## config.mk

```make
export PLATFORM = ihp-sg13g2
export DESIGN_NAME = counter_ctrl
export DESIGN_NICKNAME = d
export VERILOG_FILES = /design/src/rtl/counter_ctrl.sv
export SDC_FILE = /design/constraint.sdc
export NUM_CORES = 1
export LEC_CHECK = 0
export ABC_CLOCK_PERIOD_IN_PS = 900
export BUFFER_PORTS_ARGS = -buffer_cell sg13g2_buf_4
export CAP_MARGIN = 30
export CORE_AREA = 24 24 87 90
export CTS_BUF_LIST = sg13g2_buf_16
export DETAILED_ROUTE_END_ITERATION = 8
export DIE_AREA = 0 0 111 114
export PLACE_DENSITY = 0.66
export SLEW_MARGIN = 20
export SYNTH_ARGS = -nofsm -noshare
export SYNTH_HDL_FRONTEND = slang
export SYNTH_SLANG_ARGS = --single-unit
```

## constraint.sdc

```tcl
create_clock -name clk -period 0.9 [get_ports clk]
set_input_delay 0.045 -clock clk [delete_from_list [all_inputs] [get_ports clk]]
set_output_delay 0.045 -clock clk [all_outputs]
set_load 0.02 [all_outputs]
```

## src/rtl/counter_ctrl.sv

```systemverilog
// counter_ctrl: command sequencer for an external up/down counter.
// Decodes one-clock command pulses (clear > load > stop > start > dir) into
// an IDLE/RUN/PAUSE/LOAD/CLEAR/DONE state machine, and issues tick-qualified
// enable/load/clear strobes to the counter. Count is fed back for terminal
// detection (LIMIT when counting up, 0 when counting down).
// Optional feature macro: COUNTER_CTRL_AUTORELOAD_EN -- on terminal the
// controller reloads ctr_data and keeps running instead of stopping in DONE,
// counting reloads in reload_cnt (saturating at 255).
module counter_ctrl #(
   parameter int COUNT_SIZE   = 20,
   parameter int DATA_IN_SIZE = 6,
   parameter int LIMIT        = 999999
) (
   input  logic                    clk,
   input  logic                    rst,
   input  logic                    start_p,
   input  logic                    stop_p,
   input  logic                    clear_p,
   input  logic                    dir_p,
   input  logic                    load_p,
   input  logic                    tick,
   input  logic [DATA_IN_SIZE-1:0] data_in,
   input  logic [COUNT_SIZE-1:0]   count,
   output logic                    ctr_en,
   output logic                    ctr_load,
   output logic                    ctr_clear,
   output logic                    ctr_up_down,
   output logic [DATA_IN_SIZE-1:0] ctr_data,
   output logic [2:0]              state,
   output logic                    done,
   output logic [7:0]              reload_cnt
);

   typedef enum logic [2:0] {
      IDLE  = 3'd0,
      RUN   = 3'd1,
      PAUSE = 3'd2,
      LOAD  = 3'd3,
      CLEAR = 3'd4,
      DONE  = 3'd5
   } state_t;

   localparam logic [COUNT_SIZE-1:0] LIMIT_V = COUNT_SIZE'(LIMIT);

   state_t                  cur, nxt;
   logic                    dir_q, dir_d;
   logic [DATA_IN_SIZE-1:0] data_q;
   logic                    capture;
   logic                    terminal;
   logic                    cmd_ok;
   logic                    auto_q;
   logic                    auto_set;

   // Terminal depends on direction: top limit going up, zero going down.
   assign terminal = dir_q ? (count == LIMIT_V) : (count == '0);

   // clear/load are honoured in every legal state except CLEAR.
   assign cmd_ok = cur inside {IDLE, RUN, PAUSE, LOAD, DONE};

   // Next state, direction and capture; an accepted higher-priority command
   // masks every lower one and also wins over tick-driven transitions.
   always_comb begin
      nxt      = cur;
      dir_d    = dir_q;
      capture  = 1'b0;
      auto_set = 1'b0;
      if (cmd_ok && clear_p) begin
         nxt = CLEAR;
      end else if (cmd_ok && load_p) begin
         nxt     = LOAD;
         capture = 1'b1;
      end else begin
         case (cur)
            IDLE: begin
               if (start_p && !stop_p)
                  nxt = RUN;
               else if (dir_p && !start_p && !stop_p)
                  dir_d = ~dir_q;
            end
            RUN: begin
               if (stop_p)
                  nxt = PAUSE;
               else if (tick && terminal) begin
`ifdef COUNTER_CTRL_AUTORELOAD_EN
                  nxt      = LOAD;
                  auto_set = 1'b1;
`else
                  nxt = DONE;
`endif
               end
            end
            PAUSE: begin
               if (stop_p)
                  nxt = IDLE;
               else if (start_p)
                  nxt = RUN;
               else if (dir_p)
                  dir_d = ~dir_q;
            end
            LOAD: begin
               // Auto-reload resumes counting; a user load parks in IDLE.
               if (tick)
                  nxt = auto_q ? RUN : IDLE;
            end
            CLEAR: begin
               if (tick)
                  nxt = IDLE;
            end
            DONE: begin
               if (dir_p && !start_p && !stop_p)
                  dir_d = ~dir_q;
            end
            default: nxt = IDLE;
         endcase
      end
   end

   // State, direction and load-value registers.
   always_ff @(posedge clk or negedge rst) begin
      if (!rst) begin
         cur    <= IDLE;
         dir_q  <= 1'b1;
         data_q <= '0;
      end else begin
         cur   <= nxt;
         dir_q <= dir_d;
         if (capture)
            data_q <= data_in;
      end
   end

`ifdef COUNTER_CTRL_AUTORELOAD_EN
   logic [7:0] rcnt_q;

   // Auto-reload flag lives only while in LOAD; reload counter saturates.
   always_ff @(posedge clk or negedge rst) begin
      if (!rst) begin
         auto_q <= 1'b0;
         rcnt_q <= 8'd0;
      end else begin
         if (capture)
            auto_q <= 1'b0;
         else if (auto_set)
            auto_q <= 1'b1;
         else if (nxt != LOAD)
            auto_q <= 1'b0;
         if (cur == LOAD && tick && auto_q && !capture && !(clear_p && cmd_ok)
             && rcnt_q != 8'hFF)
            rcnt_q <= rcnt_q + 8'd1;
      end
   end

   assign reload_cnt = rcnt_q;
`else
   assign auto_q     = 1'b0;
   assign reload_cnt = 8'd0;
`endif

   assign state       = cur;
   assign done        = (cur == DONE);
   assign ctr_up_down = dir_q;
   assign ctr_data    = data_q;
   assign ctr_en      = (cur == RUN) & tick & ~terminal;
   assign ctr_load    = (cur == LOAD) & tick;
   assign ctr_clear   = (cur == CLEAR) & tick;

endmodule

```

### Word-level counts from Yosys, hierarchy flattened

Index checks and enable logic that the tools add are counted.

| storage, ports and cells | value |
|---|---|
| bits in registers | 10 |
| input port bits | 34 |
| output and inout port bits | 22 |
| logic and storage cells | 59 |

| cells by class | value |
|---|---|
| equality and inequality tests | 15 |
| muxes and demuxes | 18 |
| bitwise logic cells | 8 |
| reduce and logical (&&, ||, !) cells | 15 |

Operator list:

| kind | count |
|---|---|
| $mux 3 | 8 |
| $eq 20x20->1 const B | 1 |
| $logic_not 20->1 | 1 |
| $pmux 3 s5 | 1 |
| $mux 1 | 8 |
| $ne 2x2->1 const B | 4 |
| $ne 4x1->1 const B | 2 |
| $reduce_and 7->1 | 1 |
| $eq 3x2->1 const B | 2 |
| $eq 3x3->1 const B | 2 |
| $logic_and 1x1->1 | 6 |
| $ne 5x2->1 const B | 1 |
| $ne 5x3->1 const B | 1 |
| $reduce_and 5->1 | 1 |
| $reduce_bool 5->1 | 1 |
| $and 1x1->1 | 4 |
| $not 1->1 | 4 |
| $eq 3x1->1 const B | 1 |
| $logic_not 3->1 | 1 |
| $ne 3x1->1 const B | 1 |
| $pmux 1 s3 | 1 |
| $reduce_bool 3->1 | 1 |
| $logic_not 1->1 | 2 |
| $reduce_or 2->1 | 1 |

### Logic depth before layout (Yosys ltp)

Gate-level depths: netlist (run 1).

| logic depth | value |
|---|---|
| depth in word-level cells | 8 |
| depth in mapped cells | 6 |
| mapped depth without buffers | 5 |

### Least setup slack after synthesis (run 1)

Ideal clock, no wire load.

| timing path | value |
|---|---|
| kind | register -> register |
| start | register cur[0] (netlist: state[0]) |
| end | register cur[0] (netlist: state[0]) |
| library setup time | 122 ps |
| data arrival time | 958 ps |
| data required time | 778 ps |
| path slack | -180 ps |
| stages on the path, launching flop included | 7 |
| buffers on the path | 1 |
| period minus slack after synthesis | 1,080 ps |
| path through | dfrbpq_1 -> buf_4 -> xor2_1 -> a221oi_1 -> o21ai_1 -> o21ai_1 -> mux2_1 |

| between the ends | value |
|---|---|
| longest elaborated chain between the ends | 5 |
| elaborated cells between the ends (all ways) | 19 |
| those cells by class | 10 x eq/ne; 3 x mux; 6 x reduce/logical |

RTL lines:

| what | line | text |
|---|---|---|
| start, declared | 45 | `state_t cur, nxt;` |
| start signal, assigned | 125 | `cur <= nxt;` |
| $eq 3x1->1, or another cell as far along | 58, 73 |  |
| $reduce_bool 5->1 or $reduce_or 2->1 (tied branches) | n/a |  |
| $logic_and 1x1->1, or another cell as far along | 67 | `if (cmd_ok && clear_p) begin` |
| $ne 5x2->1 (no line), or another cell as far along | n/a |  |
| $reduce_and 5->1 (no line) or $mux 3 (tied branches) | n/a |  |

Several ways; a longest one is shown, not always the timed one.
A chain may end at the register's enable or synchronous reset.

### Final worst setup path (run 1)

Ends and elaborated chain as after synthesis.

==> results of run 1 <==
state kept, by name (all words and copies together), names as in the netlist:
name / flops
ctr_up_down: 1
ctr_data: 6
state: 3
cells by family (layout without fill, tap and decap cells):
group           after synthesis  count (layout)  synth area share [%]
compound gates               16              16                  12.1
buf+inv                      15              93                  8.08
other cells                   1               8                 0.557
xor+xnor                      2               2                  2.23
mux                           7               7                  9.75
simple gates                 41              41                  29.7
flops                        10              10                  37.6
layout make-up:
cell class	count	area, sq um
flip-flops and latches	10	497
clock buffers	3	136
multi-input cells	66	748
fillers	192	1300
inverters	6	36.3
repair buffers	83	1020
clock inverters	1	5.44
tie cells	8	58.1
timing repair:
| item | 4_1_cts | 5_1_grt |
|---|---|---|
| setup buffers | 4 | 4 |
| pin swaps | 7 | 10 |
| endpoints found under the hold margin | 0 | 0 |
| resized for setup | 7 | 11 |
| setup endpoints to repair | 11 | 14 |
per-layer routing:
metal	wire length, um	GRT usage, %	vias up
Metal5	0	0	-
Metal4	100	0	0
Metal3	1910	7.30	14
Metal2	2330	12.8	424
Metal1	-	-	491
layout by cell type (no fill, tap or decap), types with 4 or more instances in the layout:
cell and n:
buf_4 45, buf_1 27, o21ai_1 9, tielo 8, mux2_1 7, nor2_1 6
dfrbpq_1 6, buf_2 6, inv_1 5, nand2_1 5, buf_8 5, nor3_1 4
nand4_1 4, a21oi_1 4, dfrbpq_2 4
stage by stage:
step	cell area, sq um	utilization [%]	cells
after floorplan	1370	-	99
after global placement	2220	58.3	166
after detailed placement	2220	58.3	166
after CTS	2430	63.9	174
after global routing	2500	65.8	177
final	2500	65.8	177
power breakdown:
part	internal, mW	switching [mW]
registers	0.918	0.0977
logic	0.804	0.654
clock network	0.487	0.133
total	2.21	0.885
worst paths after layout:
check                             from           to  slack (ns)  cells after the start
setup / recovery              state[0]     state[0]       -0.15                      6
setup reg to reg              state[0]     state[0]       -0.15                      6
max in group asynchronous          rst     state[2]        0.55                      2
hold reg to reg            ctr_data[3]  ctr_data[3]        0.32                      1
hold / removal                     rst  ctr_data[0]        0.11                      1
min in group clk            data_in[4]  ctr_data[4]        0.12                      2
==> run summary, run 1 <==
Final wirelength: 4340 um
Worst Skew: 0.00105 ns
First-pass DRT Iterations: 4
Num rows: 16
Worst path bufs/invs: 1
Ys flop type: dfrbpq_1
P_leak: 106 nW
Pre-CTS WS: -0.151 ns
Critical path endpoint category: flip-flop
Netlist cell types: 27
Clk buf depth: 2
Final cycle utilization of the critical path: 117%
Final Hold Viols: 0
Mean Syn Cell Area: 14.2 sq um
Worst-Margin Slew: 0.182 ns
Critical Path AT: 1.05 ns
Chip Height: 114 um
Top delay family on crit path: compound AO/OA/AOI/OAI gates
First-pass GRT wire length: 6540 um
CP startpoint kind: flip-flop
Worst min-delay path class: in -> async
Outcome: complete, but fails checks
Initial antenna violation count: 0
GRT Overall Usage: 4.85%
Synth Instances: 92
Drt via density: 5.25
Initial DRC count: 49
Pwr dens: 1240 mW/mm^2
Area contributors post-synth: dfrbpq_1 38%, mux2_1 9.7%, o21ai_1 6.3%, buf_1 4.5%, nor3_1 4.2%
Max-fanout violation count: 0
Gr ovfl total: 0
Data required, critical path: 0.90 ns
Crit-path max FO: 7
Area Overhead vs Synth: 92.1%
Final Power: 3.09 mW
Min Tclk post-route: 1.05 ns
ANT nets after route: 0
Yosys warns: 1
Failing checks: setup timing
CTS Buf Count: 3
Final WS setup: -0.149 ns
Most frequent cell after synthesis: dfrbpq_1
Slew HR: 92.7%
Diode count: 0
Slowest cell on the critical path: mux2_1
Die Area: 0.0127 sq mm
Clock sink count: 10
DRC viols: 0
Worst path cell trace: buf_8, xor2_1, a221oi_1, o21ai_1, o21ai_1, mux2_1
Root Buffer: buf_16
H-tree levels: 1
GP Congestion: 0.561
Kind of critical path: reg -> reg
Pin count of the biggest net entering global routing: 8
CTS tree: done
Initial cell density of the core: 34.3%
Final setup vio count: 12
Clock-pin transition on the worst setup and hold timing paths: 0.02 ns
Register bit total from synthesis: 10
Maxcap violations: 0
Layout cell share with drive strength beyond 1: 42.4%
Tap Cells: 0
RSZ-0062 raised after global routing: true
Routed via count: 929
Most used cell along the critical path: o21ai_1
Yosys top cell by area: dfrbpq_1
Core box area: 0.00380 sq mm
Seq/Total Area, Yosys: 37.6%
Die width: 111 um
Worst Hold Slack: 0.110 ns
Worst path max stage delay: 0.20 ns
Slew Viols, Final: 0
Commonest cells in the netlist: 10 x dfrbpq_1, 9 x o21ai_1, 8 x buf_1, 7 x mux2_1
Vias in the first global route: 947
Mapped Area: 0.00130 sq mm
PortBufs: 47
IO Count: 56
Max Clk Rate: 0.953 GHz
Top cell type's share of synthesized area: 37.6%
Dpl hpwl: 3790 um
Drt wl/cell: 24.5 um
Setup TNS: -1.32 ns
Post-CTS Hold Fix Bufs: 0
Clock latency on the worst-skew pair: 0.12 ns
Nets@finish: 212
Peak supply drop: 8.58 mV
Note: power is estimated with default switching activity, not from simulation.
==> run 2, diff against run 1 <==
--- a/config.mk
+++ b/config.mk
@@ -5,14 +5,14 @@
 export SDC_FILE = /design/constraint.sdc
 export NUM_CORES = 1
 export LEC_CHECK = 0
-export ABC_CLOCK_PERIOD_IN_PS = 900
+export ABC_CLOCK_PERIOD_IN_PS = 1300
 export BUFFER_PORTS_ARGS = -buffer_cell sg13g2_buf_4
 export CAP_MARGIN = 30
 export CORE_AREA = 24 24 87 90
 export CTS_BUF_LIST = sg13g2_buf_16
 export DETAILED_ROUTE_END_ITERATION = 8
 export DIE_AREA = 0 0 111 114
-export PLACE_DENSITY = 0.66
+export PLACE_DENSITY_LB_ADDON = 0.1
 export SLEW_MARGIN = 20
 export SYNTH_ARGS = -nofsm -noshare
 export SYNTH_HDL_FRONTEND = slang
==> constraint.sdc (replaced) <==
create_clock -name clk -period 1.3 [get_ports clk]
set_input_delay 0.065 -clock clk [delete_from_list [all_inputs] [get_ports clk]]
set_output_delay 0.065 -clock clk [all_outputs]
set_load 0.02 [all_outputs]
==> run summary, run 2 (synthesis results as in run 1) <==
Max Clk Rate: 0.869 GHz
ANT nets after route: 0
Tap Cells: 0
Critical path endpoint category: flip-flop
Worst Hold Slack: 0.127 ns
Worst-Margin Slew: 0.216 ns
Die width: 111 um
Vias in the first global route: 840
Worst path cell trace: buf_1, xor2_1, a221oi_1, o21ai_1, o21ai_1, mux2_1
Clock-pin transition on the worst setup and hold timing paths: 0.02 ns
Data required, critical path: 1.30 ns
Routed via count: 787
GR peak layer: Metal2
Final Hold Viols: 0
Clk buf depth: 2
Crit-path max FO: 7
CP startpoint kind: flip-flop
Drt wl/cell: 26.8 um
DP Cell Count: 140
Worst min-delay path class: in -> async
Diode count: 0
IO Count: 56
Dpl hpwl: 3410 um
Metal2 Use GR: 10.3%
Metal4 Use GR: 0%
Slew Viols, Final: 0
Final Power: 1.86 mW
Final wirelength: 3830 um
Post-CTS Hold Fix Bufs: 0
H-tree levels: 1
Area Overhead vs Synth: 62.8%
Nets@finish: 179
Beginning of the worst register-to-register path: state[0]
GR Util Metal3: 7.08%
Worst Skew: 0.000338 ns
Initial cell density of the core: 34.3%
Most used cell along the critical path: o21ai_1
Num rows: 16
Chip Height: 114 um
P_leak: 125 nW
Die Area: 0.0127 sq mm
Post-CTS setup repair buffer count: 0
Kind of critical path: reg -> reg
Peak supply drop: 1.77 mV
Gr ovfl total: 0
Worst path max stage delay: 0.23 ns
Final setup vio count: 0
GRT Overall Usage: 4.23%
Root Buffer: buf_16
Slowest cell on the critical path: dfrbpq_1
Pin count of the biggest net entering global routing: 9
Drt via density: 5.50
Initial DRC count: 62
Core box area: 0.00380 sq mm
GP Congestion: 0.524
Commonest non-fill, non-tap cell in the layout: buf_4
First-pass DRT Iterations: 4
Pwr dens: 875 mW/mm^2
Final design instance area without fill: 0.00212 sq mm
Critical Path AT: 1.15 ns
# resized after CTS: 0
Post-route insts no fill: 143
PortBufs: 47
Outcome: completed
CTS Buf Count: 3
Placed Instance Area: 0.00198 sq mm
Clock latency on the worst-skew pair: 0.12 ns
Top delay family on crit path: compound AO/OA/AOI/OAI gates
CTS tree: done
Setup TNS: 0 ns
Initial antenna violation count: 0
RSZ-0062 raised after global routing: false
Maxcap violations: 0
Min Tclk post-route: 1.15 ns
Most frequent cells in the layout: 47 x buf_4, 10 x dfrbpq_1, 9 x o21ai_1, 8 x tielo, 7 x mux2_1
DRC viols: 0
Max reg flops: 6
First-pass GRT wire length: 5720 um
Layout cell share with drive strength beyond 1: 37.1%
Worst path bufs/invs: 1
Max-fanout violation count: 0
Critical Path Source: state[0]
Final cycle utilization of the critical path: 88.5%
Clock sink count: 10
Slew HR: 91.4%
[run 2: metrics by stage]
stage	setup WS, ns	util (%)
global placement	0.198	52.2
finish	0.149	55.8
CTS	0.162	55.8
global route	0.00751	55.8
floorplan	0.220	-
detailed placement	0.165	52.2
[run 2: final timing paths]
path / to / slack, ns / depth (start not counted)
max: state[0] / 0.15 / 6
min: ctr_data[5] / 0.13 / 1
max reg2reg: state[0] / 0.15 / 6
min reg2reg: ctr_up_down / 0.31 / 1
max in group asynchronous: state[1] / 0.90 / 2
min in group clk: ctr_up_down / 0.13 / 3
[run 2: where the power goes]
part / switching (mW) / internal, mW
clock network: 0.0900 / 0.335
logic: 0.345 / 0.369
registers: 0.0921 / 0.625
[run 2: final cells by class]
class	count	area, sq um
tie cells	8	58.1
inverters	6	32.7
fillers	203	1680
multi-input cells	66	700
clock buffers	3	136
repair buffers	50	704
flip-flops and latches	10	490
[run 2: layer usage]
metal,vias up,wire [um]
Metal1,421,-
Metal2,356,1940
Metal3,10,1850
Metal4,0,34
Metal5,-,0
==> run 3, diff against run 2 <==
--- a/config.mk
+++ b/config.mk
@@ -5,7 +5,6 @@
 export SDC_FILE = /design/constraint.sdc
 export NUM_CORES = 1
 export LEC_CHECK = 0
-export ABC_CLOCK_PERIOD_IN_PS = 1300
 export BUFFER_PORTS_ARGS = -buffer_cell sg13g2_buf_4
 export CAP_MARGIN = 30
 export CORE_AREA = 24 24 87 90
@@ -13,6 +12,7 @@
 export DETAILED_ROUTE_END_ITERATION = 8
 export DIE_AREA = 0 0 111 114
 export PLACE_DENSITY_LB_ADDON = 0.1
+export REMOVE_ABC_BUFFERS = 1
 export SLEW_MARGIN = 20
 export SYNTH_ARGS = -nofsm -noshare
 export SYNTH_HDL_FRONTEND = slang
==> run summary, run 3 (synthesis results as in run 1) <==
Pwr dens: 872 mW/mm^2
Core box area: 0.00380 sq mm
Worst min-delay path class: in -> reg
Fillers: 221
Root Buffer: buf_16
Clk buf depth: 2
Slew Viols, Final: 0
Initial cell density of the core: 34.3%
Commonest non-fill, non-tap cell in the layout: buf_4
Pin count of the biggest net entering global routing: 9
Peak supply drop: 4.52 mV
Metal2 Use GR: 12.0%
Outcome: completed
Kind of critical path: reg -> reg
Data required, critical path: 1.30 ns
ANT nets after route: 0
Critical path endpoint category: flip-flop
Critical hold path startpoint: dir_p
Tap Cells: 0
Worst path max stage delay: 0.21 ns
Final cycle utilization of the critical path: 87.6%
Max Clk Rate: 0.879 GHz
GR peak layer: Metal2
Layout cell share with drive strength beyond 1: 37.1%
Dpl hpwl: 3500 um
CTS tree: done
Metal4 Use GR: 0%
Cells on worst reg2reg path: 6
Clock-pin transition on the worst setup and hold timing paths: 0.02 ns
GR Util Metal3: 5.77%
Initial DRC count: 80
Post-CTS Hold Fix Bufs: 0
Diode count: 0
Area Overhead vs Synth: 62.8%
Final wirelength: 3920 um
Num rows: 16
Initial antenna violation count: 0
# resized after CTS: 0
Beginning of the worst register-to-register path: state[0]
IO Count: 56
Final setup vio count: 0
Reg2reg end: state[0]
First-pass GRT wire length: 5780 um
P_leak: 122 nW
Min Tclk post-route: 1.14 ns
Worst Skew: 0.000162 ns
Clock sink count: 10
CTS Buf Count: 3
Maxcap violations: 0
Chip Height: 114 um
Worst hold endpoint: ctr_up_down
Max reg flops: 6
Crit-path max FO: 6
Most frequent cells in the layout: 47 x buf_4, 10 x dfrbpq_1, 9 x o21ai_1, 8 x tielo, 7 x mux2_1
DP Cell Count: 140
Drt via density: 5.48
Post-route insts no fill: 143
Worst Hold Slack: 0.135 ns
First-pass DRT Iterations: 4
Worst-Margin Slew: 0.212 ns
Slew HR: 91.5%
Slowest cell on the critical path: dfrbpq_1
Max-fanout violation count: 0
Routed via count: 784
CP startpoint kind: flip-flop
Reg-to-reg slack, setup: 0.16 ns
Post-CTS setup repair buffer count: 0
Setup TNS: 0 ns
Nets@finish: 179
Worst path cell trace: buf_1, and2_1, a221oi_1, o21ai_1, o21ai_1, mux2_1
DRC viols: 0
GP Congestion: 0.535
Clock latency on the worst-skew pair: 0.12 ns
H-tree levels: 1
Final Hold Viols: 0
Gr ovfl total: 0
Most used cell along the critical path: o21ai_1
Die Area: 0.0127 sq mm
Critical Path AT: 1.14 ns
GRT Overall Usage: 4.22%
Drt wl/cell: 27.4 um
RSZ-0062 raised after global routing: false
Hold depth: 3
Die width: 111 um
PortBufs: 47
Vias in the first global route: 804
## run 3: cell counts in the layout (fill, tap and decap cells not counted)
Identical to the previous run, type by type.
## run 3: metrics by stage
| stage | instance area [sq um] | worst slack, ns | total power, mW | util, % |
|---|---|---|---|---|
| after CTS | 2120 | 0.153 | 1.87 | 55.8 |
| after detailed placement | 1980 | 0.178 | 1.44 | 52.2 |
| after floorplan | 1280 | 0.175 | 1.07 | - |
| final | 2120 | 0.162 | 1.85 | 55.8 |
| after global placement | 1980 | 0.202 | 1.43 | 52.2 |
| after global routing | 2120 | 0.0718 | 1.95 | 55.8 |
## run 3: cell type report
| cell class | instances | area, sq um | share of cell area, % |
|---|---|---|---|
| Clock buffer | 3 | 136 | 6.42 |
| Inverter | 6 | 32.7 | 1.54 |
| Multi-Input combinational cell | 66 | 700 | 33.0 |
| Sequential cell | 10 | 490 | 23.1 |
| Tie cell | 8 | 58.1 | 2.74 |
| Timing Repair Buffer | 50 | 704 | 33.2 |
## run 3: how the worst max path moves through the flow
stage,end,slack (ns),cells after the start,from
after floorplan,ctr_data[0],0.17,4,state[0]
after global placement,ctr_data[2],0.20,4,state[0]
after detailed placement,ctr_data[0],0.18,4,state[0]
after CTS,ctr_data[2],0.15,4,state[0]
after global routing,state[0],0.07,5,state[1]
final,state[0],0.16,6,state[0]
## run 3: metal layers
layer	share of wire (%)	routed length, um
Metal3	38	1500
Metal4	2.1	84
Metal2	60	2340
Metal5	0	0
## run 3: where the power goes
part           switching, mW  internal [mW]  total (mW)
Combinational          0.344          0.369       0.713
Clock                 0.0849          0.335       0.420
Sequential            0.0927          0.625       0.718
## run 3: critical path: cells and delay by family (launching register included)
family	cells	cell delay, ns
mux	1	0.20
flops	1	0.21
compound gates	3	0.39
simple gates	1	0.11
buf+inv	1	0.12
